## src/rtl/mul_div_if.sv

```systemverilog
// mul_div_if: control-side bundle for the multiply/divide unit.
//
// Handshake: the controller raises start for one cycle, with op/a/b valid
// in that cycle, and only while busy=0; a start seen while busy=1 is
// dropped. busy stays high until the result is written. done is a
// one-cycle pulse in the first cycle where the new hi/lo values are visible.
// hi_we/lo_we write wdata into HI/LO only while busy=0.
//
// Signals:
//   start  ctrl -> unit   launch an operation
//   op     ctrl -> unit   00 MULT, 01 MULTU, 10 DIV, 11 DIVU
//   a, b   ctrl -> unit   rs / rt operands
//   hi_we  ctrl -> unit   MTHI write enable
//   lo_we  ctrl -> unit   MTLO write enable
//   wdata  ctrl -> unit   MTHI/MTLO data
//   busy   unit -> ctrl   operation in progress
//   done   unit -> ctrl   result just written
//   hi, lo unit -> ctrl   architectural HI/LO registers
interface mul_div_if #(
    parameter int WIDTH = 32
);
    logic             start;
    logic [1:0]       op;
    logic [WIDTH-1:0] a;
    logic [WIDTH-1:0] b;
    logic             hi_we;
    logic             lo_we;
    logic [WIDTH-1:0] wdata;
    logic             busy;
    logic             done;
    logic [WIDTH-1:0] hi;
    logic [WIDTH-1:0] lo;

    modport master (
        output start, op, a, b, hi_we, lo_we, wdata,
        input  busy, done, hi, lo
    );

    modport slave (
        input  start, op, a, b, hi_we, lo_we, wdata,
        output busy, done, hi, lo
    );
endinterface

```

## src/rtl/mul_div_unit.sv

```systemverilog
// mul_div_unit: iterative MULT/MULTU/DIV/DIVU engine holding HI/LO.
//
// Ports:
//   clk          rising-edge clock
//   rst          synchronous, active-high reset
//   bus          mul_div_if slave (start/op/a/b, MTHI/MTLO writes, busy/done/hi/lo)
//   dbg_state_o  current FSM state (0 IDLE, 1 RUN, 2 FIX)
//
// The unit works on operand magnitudes: one shift-add (multiply) or one
// restoring shift-subtract (divide) step per cycle for WIDTH cycles, then a
// FIX cycle applies the signs and writes HI/LO.
module mul_div_unit #(
    parameter int WIDTH = 32,
    parameter int CNT_W = 5
) (
    input  logic       clk,
    input  logic       rst,
    mul_div_if.slave   bus,
    output logic [1:0] dbg_state_o
);

    typedef enum logic [1:0] {
        IDLE = 2'd0,
        RUN  = 2'd1,
        FIX  = 2'd2
    } state_t;

    state_t             state_q;
    logic [CNT_W-1:0]   cnt_q;
    logic [1:0]         op_q;
    logic [WIDTH-1:0]   a_q;       // raw dividend, returned in HI on divide-by-zero
    logic               div0_q;
    logic               neg_lo_q;  // negate product / quotient
    logic               neg_hi_q;  // negate remainder (dividend sign)
    logic [WIDTH-1:0]   opnd_q;    // multiplicand or divisor magnitude
    logic [2*WIDTH-1:0] prod_q;    // {upper, lower}: product or {remainder, quotient}
    logic [WIDTH-1:0]   hi_q;
    logic [WIDTH-1:0]   lo_q;
    logic               busy_q;
    logic               done_q;

    logic [WIDTH-1:0]   abs_a_d;
    logic [WIDTH-1:0]   abs_b_d;
    logic [WIDTH:0]     mul_sum_d;
    logic [WIDTH:0]     div_shift_d;
    logic               div_ge_d;
    logic [WIDTH:0]     div_rem_d;
    logic [2*WIDTH-1:0] prod_d;
    logic [2*WIDTH-1:0] prod_neg_d;
    logic [WIDTH-1:0]   quo_d;
    logic [WIDTH-1:0]   rem_d;
    logic [WIDTH-1:0]   fix_hi_d;
    logic [WIDTH-1:0]   fix_lo_d;
    logic               signed_op_d;

    always_comb begin
        signed_op_d = ~bus.op[0];
        abs_a_d     = (signed_op_d && bus.a[WIDTH-1]) ? -bus.a : bus.a;
        abs_b_d     = (signed_op_d && bus.b[WIDTH-1]) ? -bus.b : bus.b;

        // Multiply step: add multiplicand into the upper half when the
        // current multiplier bit (LSB) is set, then shift right by one.
        mul_sum_d = {1'b0, prod_q[2*WIDTH-1:WIDTH]} + (prod_q[0] ? {1'b0, opnd_q} : '0);

        // Divide step: shift the next dividend bit into the remainder and
        // subtract the divisor if it fits; the quotient bit enters at the LSB.
        div_shift_d = {prod_q[2*WIDTH-1:WIDTH], prod_q[WIDTH-1]};
        div_ge_d    = (div_shift_d >= {1'b0, opnd_q});
        div_rem_d   = div_ge_d ? (div_shift_d - {1'b0, opnd_q}) : div_shift_d;

        if (op_q[1]) begin
            prod_d = {div_rem_d[WIDTH-1:0], prod_q[WIDTH-2:0], div_ge_d};
        end else begin
            prod_d = {mul_sum_d, prod_q[WIDTH-1:1]};
        end

        prod_neg_d = -prod_q;
        quo_d      = neg_lo_q ? -prod_q[WIDTH-1:0] : prod_q[WIDTH-1:0];
        rem_d      = neg_hi_q ? -prod_q[2*WIDTH-1:WIDTH] : prod_q[2*WIDTH-1:WIDTH];

        if (!op_q[1]) begin
            {fix_hi_d, fix_lo_d} = neg_lo_q ? prod_neg_d : prod_q;
        end else if (div0_q) begin
            fix_hi_d = a_q;
            fix_lo_d = '1;
        end else begin
            fix_hi_d = rem_d;
            fix_lo_d = quo_d;
        end
    end

    always_ff @(posedge clk) begin
        if (rst) begin
            state_q  <= IDLE;
            cnt_q    <= '0;
            op_q     <= '0;
            a_q      <= '0;
            div0_q   <= 1'b0;
            neg_lo_q <= 1'b0;
            neg_hi_q <= 1'b0;
            opnd_q   <= '0;
            prod_q   <= '0;
            hi_q     <= '0;
            lo_q     <= '0;
            busy_q   <= 1'b0;
            done_q   <= 1'b0;
        end else begin
            done_q <= 1'b0;
            case (state_q)
                IDLE: begin
                    // MTHI/MTLO land even when start is taken on the same edge;
                    // the result written at FIX overwrites them.
                    if (bus.hi_we) hi_q <= bus.wdata;
                    if (bus.lo_we) lo_q <= bus.wdata;
                    if (bus.start) begin
                        op_q     <= bus.op;
                        a_q      <= bus.a;
                        div0_q   <= (bus.b == '0);
                        neg_lo_q <= signed_op_d && (bus.a[WIDTH-1] ^ bus.b[WIDTH-1]);
                        neg_hi_q <= signed_op_d && bus.a[WIDTH-1];
                        cnt_q    <= '0;
                        busy_q   <= 1'b1;
                        state_q  <= RUN;
                        if (bus.op[1]) begin
                            opnd_q <= abs_b_d;
                            prod_q <= {{WIDTH{1'b0}}, abs_a_d};
                        end else begin
                            opnd_q <= abs_a_d;
                            prod_q <= {{WIDTH{1'b0}}, abs_b_d};
                        end
                    end
                end
                RUN: begin
                    prod_q <= prod_d;
                    cnt_q  <= cnt_q + 1'b1;
                    if (cnt_q == CNT_W'(WIDTH-1)) state_q <= FIX;
                end
                FIX: begin
                    hi_q    <= fix_hi_d;
                    lo_q    <= fix_lo_d;
                    done_q  <= 1'b1;
                    busy_q  <= 1'b0;
                    state_q <= IDLE;
                end
                default: begin
                    busy_q  <= 1'b0;
                    state_q <= IDLE;
                end
            endcase
        end
    end

    assign bus.busy    = busy_q;
    assign bus.done    = done_q;
    assign bus.hi      = hi_q;
    assign bus.lo      = lo_q;
    assign dbg_state_o = state_q;

endmodule

```

## src/flat_wrapper.sv

```systemverilog
// flat-port wrapper written by rule: the top's interface ports become plain ports
module mul_div_unit_flat 
#(
    parameter int WIDTH = 32,
    parameter int CNT_W = 5
)
  (clk, rst, dbg_state_o, bus_start, bus_op, bus_a, bus_b, bus_hi_we, bus_lo_we, bus_wdata, bus_busy, bus_done, bus_hi, bus_lo);
  mul_div_if #(.WIDTH(WIDTH)) bus_i ();
  input  logic clk;
  input  logic rst;
  output logic [1:0] dbg_state_o;
  input wire logic [$bits(bus_i.start)-1:0] bus_start;
  input wire logic [$bits(bus_i.op)-1:0] bus_op;
  input wire logic [$bits(bus_i.a)-1:0] bus_a;
  input wire logic [$bits(bus_i.b)-1:0] bus_b;
  input wire logic [$bits(bus_i.hi_we)-1:0] bus_hi_we;
  input wire logic [$bits(bus_i.lo_we)-1:0] bus_lo_we;
  input wire logic [$bits(bus_i.wdata)-1:0] bus_wdata;
  output wire logic [$bits(bus_i.busy)-1:0] bus_busy;
  output wire logic [$bits(bus_i.done)-1:0] bus_done;
  output wire logic [$bits(bus_i.hi)-1:0] bus_hi;
  output wire logic [$bits(bus_i.lo)-1:0] bus_lo;
  assign bus_i.start = bus_start;
  assign bus_i.op = bus_op;
  assign bus_i.a = bus_a;
  assign bus_i.b = bus_b;
  assign bus_i.hi_we = bus_hi_we;
  assign bus_i.lo_we = bus_lo_we;
  assign bus_i.wdata = bus_wdata;
  assign bus_busy = bus_i.busy;
  assign bus_done = bus_i.done;
  assign bus_hi = bus_i.hi;
  assign bus_lo = bus_i.lo;
  mul_div_unit #(.WIDTH(WIDTH), .CNT_W(CNT_W)) u_core (.clk(clk), .rst(rst), .bus(bus_i), .dbg_state_o(dbg_state_o));
endmodule
```

## config.mk

```make
export PLATFORM = asap7
export DESIGN_NAME = mul_div_unit_flat
export DESIGN_NICKNAME = d
export VERILOG_FILES = /design/src/rtl/mul_div_if.sv /design/src/rtl/mul_div_unit.sv /design/src/flat_wrapper.sv
export SDC_FILE = /design/constraint.sdc
export NUM_CORES = 1
export LEC_CHECK = 0
export ABC_CLOCK_PERIOD_IN_PS = 1220
export BUFFER_PORTS_ARGS = -buffer_cell BUFx3_ASAP7_75t_R
export CORE_UTILIZATION = 55
export CORNER = TC
export DETAILED_ROUTE_END_ITERATION = 12
export PLACE_DENSITY = 0.83
export REMOVE_ABC_BUFFERS = 1
export SYNTH_ARGS = -nofsm -noshare
export SYNTH_HDL_FRONTEND = slang
export SYNTH_SLANG_ARGS = --single-unit
```

## constraint.sdc

```tcl
# times in ps, capacitances in fF
create_clock -name clk -period 1220 [get_ports clk]
set_clock_uncertainty 5 [all_clocks]
set_input_delay 122 -clock clk [delete_from_list [all_inputs] [get_ports clk]]
set_output_delay 122 -clock clk [all_outputs]
set_load 1 [all_outputs]
```

==> results.py, run 1 <==
metrics = {
    "run_status": {
        "status": "finished, final reports clean",
    },
    "cts": {
        "clk_pin_slew_ps": 19,
        "post-cts-setup-buffer-count": 0,
        "insertion_delay_ps": 86,
        "cts_inserted_buffers": 14,
        "clockBufferDepth": 3,
        "cts_sinks": 205,
        "h-tree-depth": 1,
        "cts-root-buf": "BUFx8",
        "cts_resized": 0,
        "cts_tree": "built",
        "cts_hold_buf": 0,
    },
    "synth": {
        "syn_inst": 2682,
        "synth.most_common_cell": "AO21x1",
        "synth_area_leaders": "DFFHQNx1, XNOR2x2, OA211x2, AO21x1, NAND2x1",
        "yosysWarnings": 1,
        "ys_types": 40,
        "ys_seq_area_share_pct": 19.08,
        "synth_area_um2": 313.3,
        "synth_async_sr_flop_share_pct": 0,
        "synth_top_cells_by_count": "AO21x1, BUFx2, XNOR2x2",
        "synthDominantCellAreaShare_pct": 19.08,
        "synth_ff_type": "DFFHQNx1",
        "synth_largest_area_cell": "DFFHQNx1",
        "synth-seq-cells": 205,
        "syn_area_per_cell_um2": 0.1168,
    },
    "run": {
        "maxCapViolCount": 0,
    },
    "layout": {
        "drive_above_1_share_pct": 41.24,
        "fin_nets": 2762,
        "diodes": 0,
        "areaGrowthSynthToFinish_pct": 3.561,
        "utilization_pct": 57.34,
        "fillers": 2838,
    },
    "die": {
        "initial_core_util_pct": 55.36,
        "coreArea_um2": 565.8,
        "die_w_um": 25.87,
        "die_area_um2": 669.0,
        "ios": 171,
        "chipHeight_um": 25.87,
        "row_count": 88,
    },
    "sta": {
        "setup_viol": 0,
        "rsz0062_at_grt": "no",
        "fin_crit_ps": 617.5,
        "worst_hold_slack_ps": 64.61,
        "max_freq_ghz": 1.620,
        "slew_violations": 0,
        "timing.slew.headroom_pct": 15.21,
        "fin_crit_sh_pct": 50.61,
        "finalHoldViolCount": 0,
        "worst_slew_pin_slew_ps": 271.3,
        "fin_setup_tns_ps": 0,
    },
    "power_and_ir_drop": {
        "cellPowerDensity_nw_per_um2": 2261,
        "cellLeakagePower_uw": 0.3045,
        "ir_drop_uv": 1326,
    },
    "critical_path": {
        "critPathKind": "reg -> reg",
        "critPathMaxStageDelay_ps": 115,
        "critPathLaunchType": "flip-flop",
        "end_kind": "flip-flop",
        "worst_path_most_repeated_cell": "OA21x2",
        "cp.arrival_ps": 692,
        "cp.required_ps": 1294,
        "crit_chain": "BUFx3 -> OR2x2 -> FAx1 -> OA21x2 -> AO32x1 -> OA21x2 -> OA211x2 -> OAI21x1 -> AND2x2 -> XNOR2x2 -> AO221x1",
        "worst_path_max_delay_cell": "DFFHQNx2",
        "crit_fanout": 57,
    },
    "place": {
        "gp_congestion": 0.6616,
        "place_hpwl_um": 6760,
        "io_buffers": 170,
    },
    "global_route": {
        "grt_max_degree": 77,
        "grt_use_total_pct": 15.46,
        "first_global_vias": 23419,
        "grt-ovfl-total": 0,
        "grt_pass1_wl_um": 13200,
    },
    "detailed_routing": {
        "totalWireLength_um": 9037,
        "route.vias.total": 26924,
        "wl_per_cell_um": 3.181,
        "drc_errors": 0,
        "viasPerCell": 9.477,
        "firstDrtPassIters": 6,
        "drt-initial-drc-count": 864,
        "drtAntennaViolNets": 0,
    },
    "hold_path": {
        "hold_path.class": "in -> reg",
    },
}
==> metrics by stage <==
| stage | instances | power [uW] | setup WS [ps] | instance area (um^2) |
|---|---|---|---|---|
| after floorplan | 2454 | 493.0 | 420.4 | 296.5 |
| after global placement | 2817 | 547.9 | 639.7 | 318.2 |
| after detailed placement | 2817 | 551.5 | 630.4 | 318.2 |
| after CTS | 2841 | 725.9 | 626.0 | 324.4 |
| after global routing | 2841 | 746.2 | 593.9 | 324.4 |
| final | 2841 | 733.4 | 602.5 | 324.4 |
==> report_power, final <==
group / leakage (uW) / switching, uW / internal [uW]
Clock: 0.00928 / 80.0 / 101
Combinational: 0.249 / 144 / 153
Sequential: 0.0463 / 32.6 / 223
==> routing by layer <==
metal  wire length, um  vias up  global-route usage (%)
M1                   -     9505                       -
M2                2738    14106                   34.82
M3                4370     2945                   32.01
M4                1578      357                   4.701
M5                 344        9                   3.465
M6                   4        2                       0
M7                   0        -                0.008325
==> path summary, 6_finish.rpt <==
kind         cells past startpoint                     startpoint                        endpoint  slack [ps]
max                             11  u_core.prod_q[0]$_SDFFE_PP0P_  u_core.prod_q[53]$_SDFFE_PP0P_         603
min                              2                       bus_a[4]      u_core.a_q[4]$_SDFFE_PP0P_          65
max reg2reg                     11  u_core.prod_q[0]$_SDFFE_PP0P_  u_core.prod_q[53]$_SDFFE_PP0P_         603
min reg2reg                      2   u_core.cnt_q[4]$_SDFFE_PP0P_    u_core.cnt_q[4]$_SDFFE_PP0P_          67
==> registers in the layout (all words and copies together) (netlist names) <==
name,count
u_core.a_q,32
u_core.bus.busy,1
u_core.bus.done,1
u_core.bus.hi,32
u_core.bus.lo,32
u_core.cnt_q,5
u_core.dbg_state_o,2
u_core.div0_q,1
u_core.neg_hi_q,1
u_core.neg_lo_q,1
u_core.op_q,1
u_core.opnd_q,32
u_core.prod_q,64
==> critical path, delay by kind of cell (launching register included) <==
kind | cells | cell delay (ps)
buf+inv | 1 | 98
flops | 1 | 115
simple gates | 2 | 81
compound gates | 6 | 211
xor+xnor | 1 | 34
fa+ha+maj | 1 | 34
==> cell families after synthesis <==
logic type	synth area share, %
fa+ha+maj	0.9681
buf+inv	8.243
compound gates	32.68
flops	19.08
simple gates	25.72
xor+xnor	13.31
==> layout by cell type (no fill, tap or decap), types with 14 or more instances in the layout <==
master and n:
OA21x2 100, OR4x1 15, DFFHQNx1 202, AND4x1 51, AO221x1 55, NAND3x1 14
AOI21x1 38, OR3x1 115, MAJx2 20, AOI211x1 38, AND2x2 160, XNOR2x2 214
OAI22x1 15, OAI21x1 50, BUFx3 186, NAND2x1 192, OA211x2 201, XOR2x2 46
OR2x2 90, AND3x1 114, AO21x1 251, INVx1 206, AO32x1 51, AND5x1 22
NOR2x1 105, AO222x2 16
==> cell type report <==
class	instances	area [um^2]	share of cell area, %
Multi-Input combinational cell	2041	227.7	70.18
Sequential cell	205	59.82	18.44
Timing Repair Buffer	187	16.42	5.060
Inverter	208	9.127	2.813
Clock buffer	21	5.759	1.775
Tap cell	176	5.132	1.582
Clock inverter	3	0.4957	0.1528
No activity file was read; power rests on OpenSTA's default activity.
==> run 2: changes to the inputs <==
--- a/config.mk
+++ b/config.mk
@@ -5,12 +5,13 @@
 export SDC_FILE = /design/constraint.sdc
 export NUM_CORES = 1
 export LEC_CHECK = 0
-export ABC_CLOCK_PERIOD_IN_PS = 1220
+export ABC_AREA = 1
+export ABC_CLOCK_PERIOD_IN_PS = 596
 export BUFFER_PORTS_ARGS = -buffer_cell BUFx3_ASAP7_75t_R
 export CORE_UTILIZATION = 55
 export CORNER = TC
 export DETAILED_ROUTE_END_ITERATION = 12
-export PLACE_DENSITY = 0.83
+export PLACE_DENSITY = 0.82
 export REMOVE_ABC_BUFFERS = 1
 export SYNTH_ARGS = -nofsm -noshare
 export SYNTH_HDL_FRONTEND = slang
==> constraint.sdc (replaced) <==
# times in ps, capacitances in fF
create_clock -name clk -period 596 [get_ports clk]
set_clock_uncertainty 5 [all_clocks]
set_input_delay 59.6 -clock clk [delete_from_list [all_inputs] [get_ports clk]]
set_output_delay 59.6 -clock clk [all_outputs]
set_load 1 [all_outputs]
==> results.py, run 2 <==
metrics = {
    "detailed_routing": {
        "viasPerCell": 8.371,
        "route.vias.total": 28940,
        "wl_m4_um": 1678,
        "wl_m3_um": 4693,
        "totalWireLength_um": 10010,
        "wl_per_cell_um": 2.895,
        "drc_errors": 0,
        "drtAntennaViolNets": 0,
        "firstDrtPassIters": 4,
        "maxUsedRoutingLayer": "M7",
        "drt-initial-drc-count": 607,
        "m2Wirelength_um": 3270,
    },
    "synth": {
        "synth_ff_type": "DFFHQNx1",
        "synth.most_common_cell": "INVx1",
        "synth_async_sr_flop_share_pct": 0,
        "synth_comb_area_leader": "compound AO/OA/AOI/OAI gates",
        "yosys.area_share.xor_xnor_pct": 8.563,
        "synth-adder-area-share_pct": 0.4200,
        "synth_area_leaders": "DFFHQNx1, AOI21x1, NAND2x1, OAI21x1, AO21x1",
        "synth_top_cells_by_count": "INVx1, NAND2x1, AO21x1",
        "ys_types": 43,
        "synthDominantCellAreaShare_pct": 17.22,
        "syn_inst": 3202,
        "synth_largest_area_cell": "DFFHQNx1",
        "syn_area_per_cell_um2": 0.1084,
        "synth-seq-cells": 205,
        "yosysWarnings": 1,
        "synthSimpleGateAreaFrac_pct": 28.45,
        "ys_seq_area_share_pct": 17.22,
        "synth_compound_area_share_pct": 35.14,
        "synth_area_um2": 347.2,
    },
    "cts": {
        "cts-root-buf": "BUFx8",
        "cts_resized": 0,
        "clk_pin_slew_ps": 22,
        "cts_sinks": 205,
        "cts_inserted_buffers": 14,
        "cts_tree": "built",
        "clockBufferDepth": 3,
        "h-tree-depth": 1,
        "insertion_delay_ps": 89,
    },
    "place": {
        "io_buffers": 170,
        "dpl_cell_area_um2": 355.8,
        "pre_cts_slack_ps": 99.40,
        "gp_congestion": 0.6778,
        "place_hpwl_um": 8112,
    },
    "sta": {
        "fin_crit_ps": 509.3,
        "fin_crit_sh_pct": 85.45,
        "worst_slew_pin_slew_ps": 262.6,
        "slew_violations": 0,
        "max_freq_ghz": 1.964,
        "worst_slack_ps": 86.71,
        "timing.slew.headroom_pct": 17.94,
        "setup_viol": 0,
        "worst_hold_slack_ps": -0.4301,
        "finalHoldViolCount": 1,
        "rsz0062_at_grt": "no",
    },
    "power_and_ir_drop": {
        "cellPowerDensity_nw_per_um2": 4607,
        "ir_drop_uv": 2331,
        "cellLeakagePower_uw": 0.3310,
    },
    "layout": {
        "final_area_um2": 363.1,
        "fillers": 3363,
        "areaGrowthSynthToFinish_pct": 4.590,
        "fin_nets": 3370,
        "diodes": 0,
        "largest_reg_flops": 64,
        "drive_above_1_share_pct": 26.34,
        "final_cell_mix": "INVx1, NAND2x1, AO21x1",
        "layout_commonest_cell": "INVx1",
        "regMostFlops": "u_core.prod_q",
    },
    "run_status": {
        "violations": "negative hold slack",
        "status": "complete, but fails checks",
    },
    "global_route": {
        "grt_use_total_pct": 15.84,
        "grt_max_degree": 91,
        "grt-ovfl-total": 0,
        "grt_pass1_wl_um": 14470,
        "first_global_vias": 24971,
    },
    "die": {
        "chipHeight_um": 27.12,
        "ios": 171,
        "die_area_um2": 735.7,
        "die_w_um": 27.12,
        "coreArea_um2": 622.4,
        "initial_core_util_pct": 55.78,
        "row_count": 92,
    },
    "critical_path": {
        "cp_num_buf_inv": 2,
        "cp.required_ps": 660,
        "critPathLaunch": "u_core.prod_q[0]$_SDFFE_PP0P_",
        "cp.arrival_ps": 574,
        "critPathMaxStageDelay_ps": 75,
        "critPathLaunchType": "flip-flop",
        "critPathKind": "reg -> reg",
        "end_kind": "flip-flop",
        "reg2reg_from": "u_core.prod_q[0]$_SDFFE_PP0P_",
        "crit_chain": "BUFx3 -> NOR2x1 -> INVx1 -> FAx1 -> NAND3x1 -> AOI21x1 -> AOI21x1 -> OAI21x1 -> AND2x2 -> AOI21x1 -> AND2x2 -> OAI21x1 -> OAI21x1",
        "worst_path_max_delay_cell": "DFFHQNx2",
        "crit_fanout": 38,
        "cp_top_family": "compound AO/OA/AOI/OAI gates",
    },
    "hold_path": {
        "hold_start": "bus_wdata[24]",
        "hold_path.class": "in -> reg",
    },
    "run": {
        "maxCapViolCount": 0,
    },
}
==> run 2: cell count changes in the layout (fill, tap and decap cells not counted), moves of 85 or more <==
cell     previous run  this run
OAI21x1            50       248
XNOR2x2           214        31
XOR2x2             46       150
OR2x2              90         5
AOI21x1            38       284
NAND2x1           192       334
OA211x2           201         9
INVx1             206       422
NOR2x1            105       298
==> run 2: repair_timing <==
item,CTS,global route
endpoints found under the hold margin,15,1
setup buffers,0,0
hold buffers,15,1
==> run 2: cell type report <==
cell class / count / area, um^2 / area share, %
multi-input combinational: 2370 / 252.0 / 69.39
clock inverter: 5 / 1.254 / 0.3453
timing repair buffer: 227 / 19.86 / 5.469
clock buffer: 19 / 4.855 / 1.337
tap: 184 / 5.365 / 1.478
sequential: 205 / 59.84 / 16.48
inverter: 447 / 19.97 / 5.501
==> run 2: path summary, 6_finish.rpt <==
check	slack [ps]	to	cells after the start
worst max-delay path	87	u_core.prod_q[49]$_SDFFE_PP0P_	13
worst min-delay path	-0.4	u_core.bus.lo[24]$_SDFFE_PP0P_	4
worst max register to register	87	u_core.prod_q[49]$_SDFFE_PP0P_	13
worst min register to register	48	u_core.a_q[1]$_SDFFE_PP0P_	1
==> run 2: per-layer routing <==
layer | vias to the layer above | GRT usage (%)
M1 | 10602 | -
M6 | 2 | 0
M2 | 15452 | 36.12
M7 | - | 0.1140
M5 | 4 | 3.188
M4 | 275 | 6.447
M3 | 2605 | 31.35
==> run 2: logic make-up after synthesis <==
group | count (synthesis)
DFF | 205
AOI/OAI and AO/OA | 1123
buffers and inverters | 627
xor gates and xnor gates | 185
and+or+nand+nor | 1052
adders and majority gates | 10
==> run 2: worst register-to-register path: stages, from the launching register on <==
cell and delay (ps):
DFFHQNx2 75, BUFx3 69, NOR2x1 59, INVx1 24
FAx1 34, NAND3x1 35, AOI21x1 29, AOI21x1 42
OAI21x1 28, AND2x2 28, AOI21x1 15, AND2x2 24
OAI21x1 10, OAI21x1 15
==> run 2: power by group <==
group,total (uW),internal (uW),switching [uW]
combinational,830,343,486
sequential,496,449,46.0
clock,347,178,170
==> run 2: stage by stage <==
stage | setup TNS, ps | std cells | utilization, % | hold slack [ps] | total power [uW]
CTS | 0 | 3456 | 58.33 | 1.115 | 1654
finish | 0 | 3457 | 58.34 | -0.4301 | 1673
global placement | 0 | 3417 | 57.17 | 46.89 | 1315
detailed placement | 0 | 3417 | 57.17 | 48.11 | 1321
floorplan | -32874 | 3022 | - | 45.44 | 1178
global route | 0 | 3457 | 58.34 | 0.8253 | 1704
==> run 3: changes to the inputs <==
--- a/config.mk
+++ b/config.mk
@@ -6,7 +6,7 @@
 export NUM_CORES = 1
 export LEC_CHECK = 0
 export ABC_AREA = 1
-export ABC_CLOCK_PERIOD_IN_PS = 596
+export ABC_CLOCK_PERIOD_IN_PS = 590
 export BUFFER_PORTS_ARGS = -buffer_cell BUFx3_ASAP7_75t_R
 export CORE_UTILIZATION = 55
 export CORNER = TC
==> constraint.sdc (replaced) <==
# times in ps, capacitances in fF
create_clock -name clk -period 590 [get_ports clk]
set_clock_uncertainty 5 [all_clocks]
set_input_delay 59 -clock clk [delete_from_list [all_inputs] [get_ports clk]]
set_output_delay 59 -clock clk [all_outputs]
set_load 1 [all_outputs]
==> results.py, run 3 (synthesis results as in run 2) <==
metrics = {
    "detailed_routing": {
        "totalWireLength_um": 10020,
        "route.vias.total": 28742,
        "drt-initial-drc-count": 627,
        "wl_per_cell_um": 2.905,
        "drtAntennaViolNets": 0,
        "drc_errors": 0,
        "viasPerCell": 8.331,
        "firstDrtPassIters": 4,
    },
    "cts": {
        "cts_resized": 0,
        "cts_sinks": 205,
        "clk_pin_slew_ps": 25,
        "cts-root-buf": "BUFx8",
        "post-cts-setup-buffer-count": 0,
        "cts_inserted_buffers": 14,
        "clockBufferDepth": 3,
        "cts_tree": "built",
        "h-tree-depth": 1,
        "cts_hold_buf": 16,
        "insertion_delay_ps": 87,
    },
    "layout": {
        "largest_reg_flops": 64,
        "regMostFlops": "u_core.prod_q",
        "layout_commonest_cell": "INVx1",
        "final_cell_mix": "INVx1, NAND2x1, AO21x1",
        "finalNonFillerCells": 3450,
        "diodes": 0,
        "fin_nets": 3365,
        "drive_above_1_share_pct": 26.18,
        "final_area_um2": 362.2,
        "areaGrowthSynthToFinish_pct": 4.330,
    },
    "place": {
        "place_hpwl_um": 8084,
        "placedCellCount": 3412,
        "dpl_cell_area_um2": 355.3,
        "io_buffers": 170,
        "gp_congestion": 0.6774,
    },
    "die": {
        "coreArea_um2": 622.4,
        "chipHeight_um": 27.12,
        "die_w_um": 27.12,
        "row_count": 92,
        "die_area_um2": 735.7,
        "ios": 171,
        "initial_core_util_pct": 55.78,
    },
    "power_and_ir_drop": {
        "cellLeakagePower_uw": 0.3306,
        "cellPowerDensity_nw_per_um2": 4693,
        "ir_drop_uv": 2033,
        "total_power_uw": 1700,
    },
    "global_route": {
        "grt_use_total_pct": 15.88,
        "grt_max_degree": 91,
        "grt-ovfl-total": 0,
        "first_global_vias": 24814,
        "grt_pass1_wl_um": 14520,
    },
    "sta": {
        "setup_viol": 0,
        "fin_setup_tns_ps": 0,
        "worst_hold_slack_ps": -4.508,
        "fin_crit_ps": 506.1,
        "rsz0062_at_grt": "no",
        "fin_crit_sh_pct": 85.79,
        "worst_slew_pin_slew_ps": 243.8,
        "timing.slew.headroom_pct": 23.81,
        "finalHoldViolCount": 1,
        "slew_violations": 0,
        "max_freq_ghz": 1.976,
    },
    "run_status": {
        "violations": "negative hold slack",
        "status": "complete, but fails checks",
    },
    "hold_path": {
        "hold_start": "bus_b[0]",
        "min_path_cells": 2,
        "worstHoldEndpoint": "u_core.opnd_q[0]$_SDFFE_PP0P_",
        "hold_path.class": "in -> reg",
    },
    "critical_path": {
        "crit_fanout": 39,
        "reg2reg_from": "u_core.prod_q[45]$_SDFFE_PP0P_",
        "cp.arrival_ps": 570,
        "critPathLaunchType": "flip-flop",
        "critPathKind": "reg -> reg",
        "reg2reg_slack_ps": 84,
        "worst-r2r-cell-count": 11,
        "rr_endpoint": "u_core.prod_q[0]$_SDFFE_PP0P_",
        "cp.required_ps": 654,
        "end_kind": "flip-flop",
    },
    "run": {
        "maxCapViolCount": 0,
    },
}
run 3: cell count changes in the layout (fill, tap and decap cells not counted), sizes merged:
| cell | previous run | this run |
|---|---|---|
| BUF | 246 | 240 |
| CKINVDC | 3 | 0 |
| INV | 449 | 451 |
run 3: worst max path at each step:
stage                                   startpoint                              to  slack (ps)  depth (start not counted)
finish              u_core.prod_q[45]$_SDFFE_PP0P_   u_core.prod_q[0]$_SDFFE_PP0P_          84                         11
floorplan              u_core.op_q[1]$_SDFFE_PP0P_   u_core.prod_q[7]$_SDFFE_PP0P_        -418                          6
CTS                  u_core.prod_q[0]$_SDFFE_PP0P_  u_core.prod_q[49]$_SDFFE_PP0P_          92                         13
global placement     u_core.prod_q[0]$_SDFFE_PP0P_  u_core.prod_q[49]$_SDFFE_PP0P_         102                         13
global route         u_core.prod_q[0]$_SDFFE_PP0P_  u_core.prod_q[49]$_SDFFE_PP0P_          73                         13
detailed placement   u_core.prod_q[0]$_SDFFE_PP0P_  u_core.prod_q[49]$_SDFFE_PP0P_          95                         13
run 3: layout make-up:
cell class | instances | area [um^2]
multi-input cells | 2370 | 252.0
flip-flops and latches | 205 | 59.84
clock inverters | 4 | 0.4374
fillers | 3361 | 260.2
well taps | 184 | 5.365
inverters | 447 | 19.97
repair buffers | 222 | 19.30
clock buffers | 18 | 5.322
run 3: critical path, stage by stage (launching register included):
cell and delay, ps:
DFFHQNx1 91, INVx2 46, NAND2x1 21, AO21x1 32, OAI21x1 22, AOI21x1 17, OAI21x1 20, OAI21x1 24
NAND2x2 97, NOR2x2 45, OR3x1 41, AOI21x1 13
run 3: layer usage:
metal	vias up	global-route usage [%]	wire length, um
M1	10591	-	-
M2	15311	37.10	3305
M3	2565	31.35	4703
M4	265	5.424	1648
M5	7	3.449	363
M6	3	0	1
M7	-	0	1
run 3: through the flow:
stage	setup WS, ps	utilization, %
floorplan	-418.3	-
global placement	101.9	57.08
detailed placement	94.96	57.08
CTS	92.30	58.20
global route	73.03	58.20
finish	83.86	58.20
run 3: power breakdown:
part / total, uW / internal, uW / switching, uW
logic: 838 / 347 / 491
registers: 501 / 454 / 46.4
clock network: 361 / 197 / 164
total: 1700 / 998 / 701
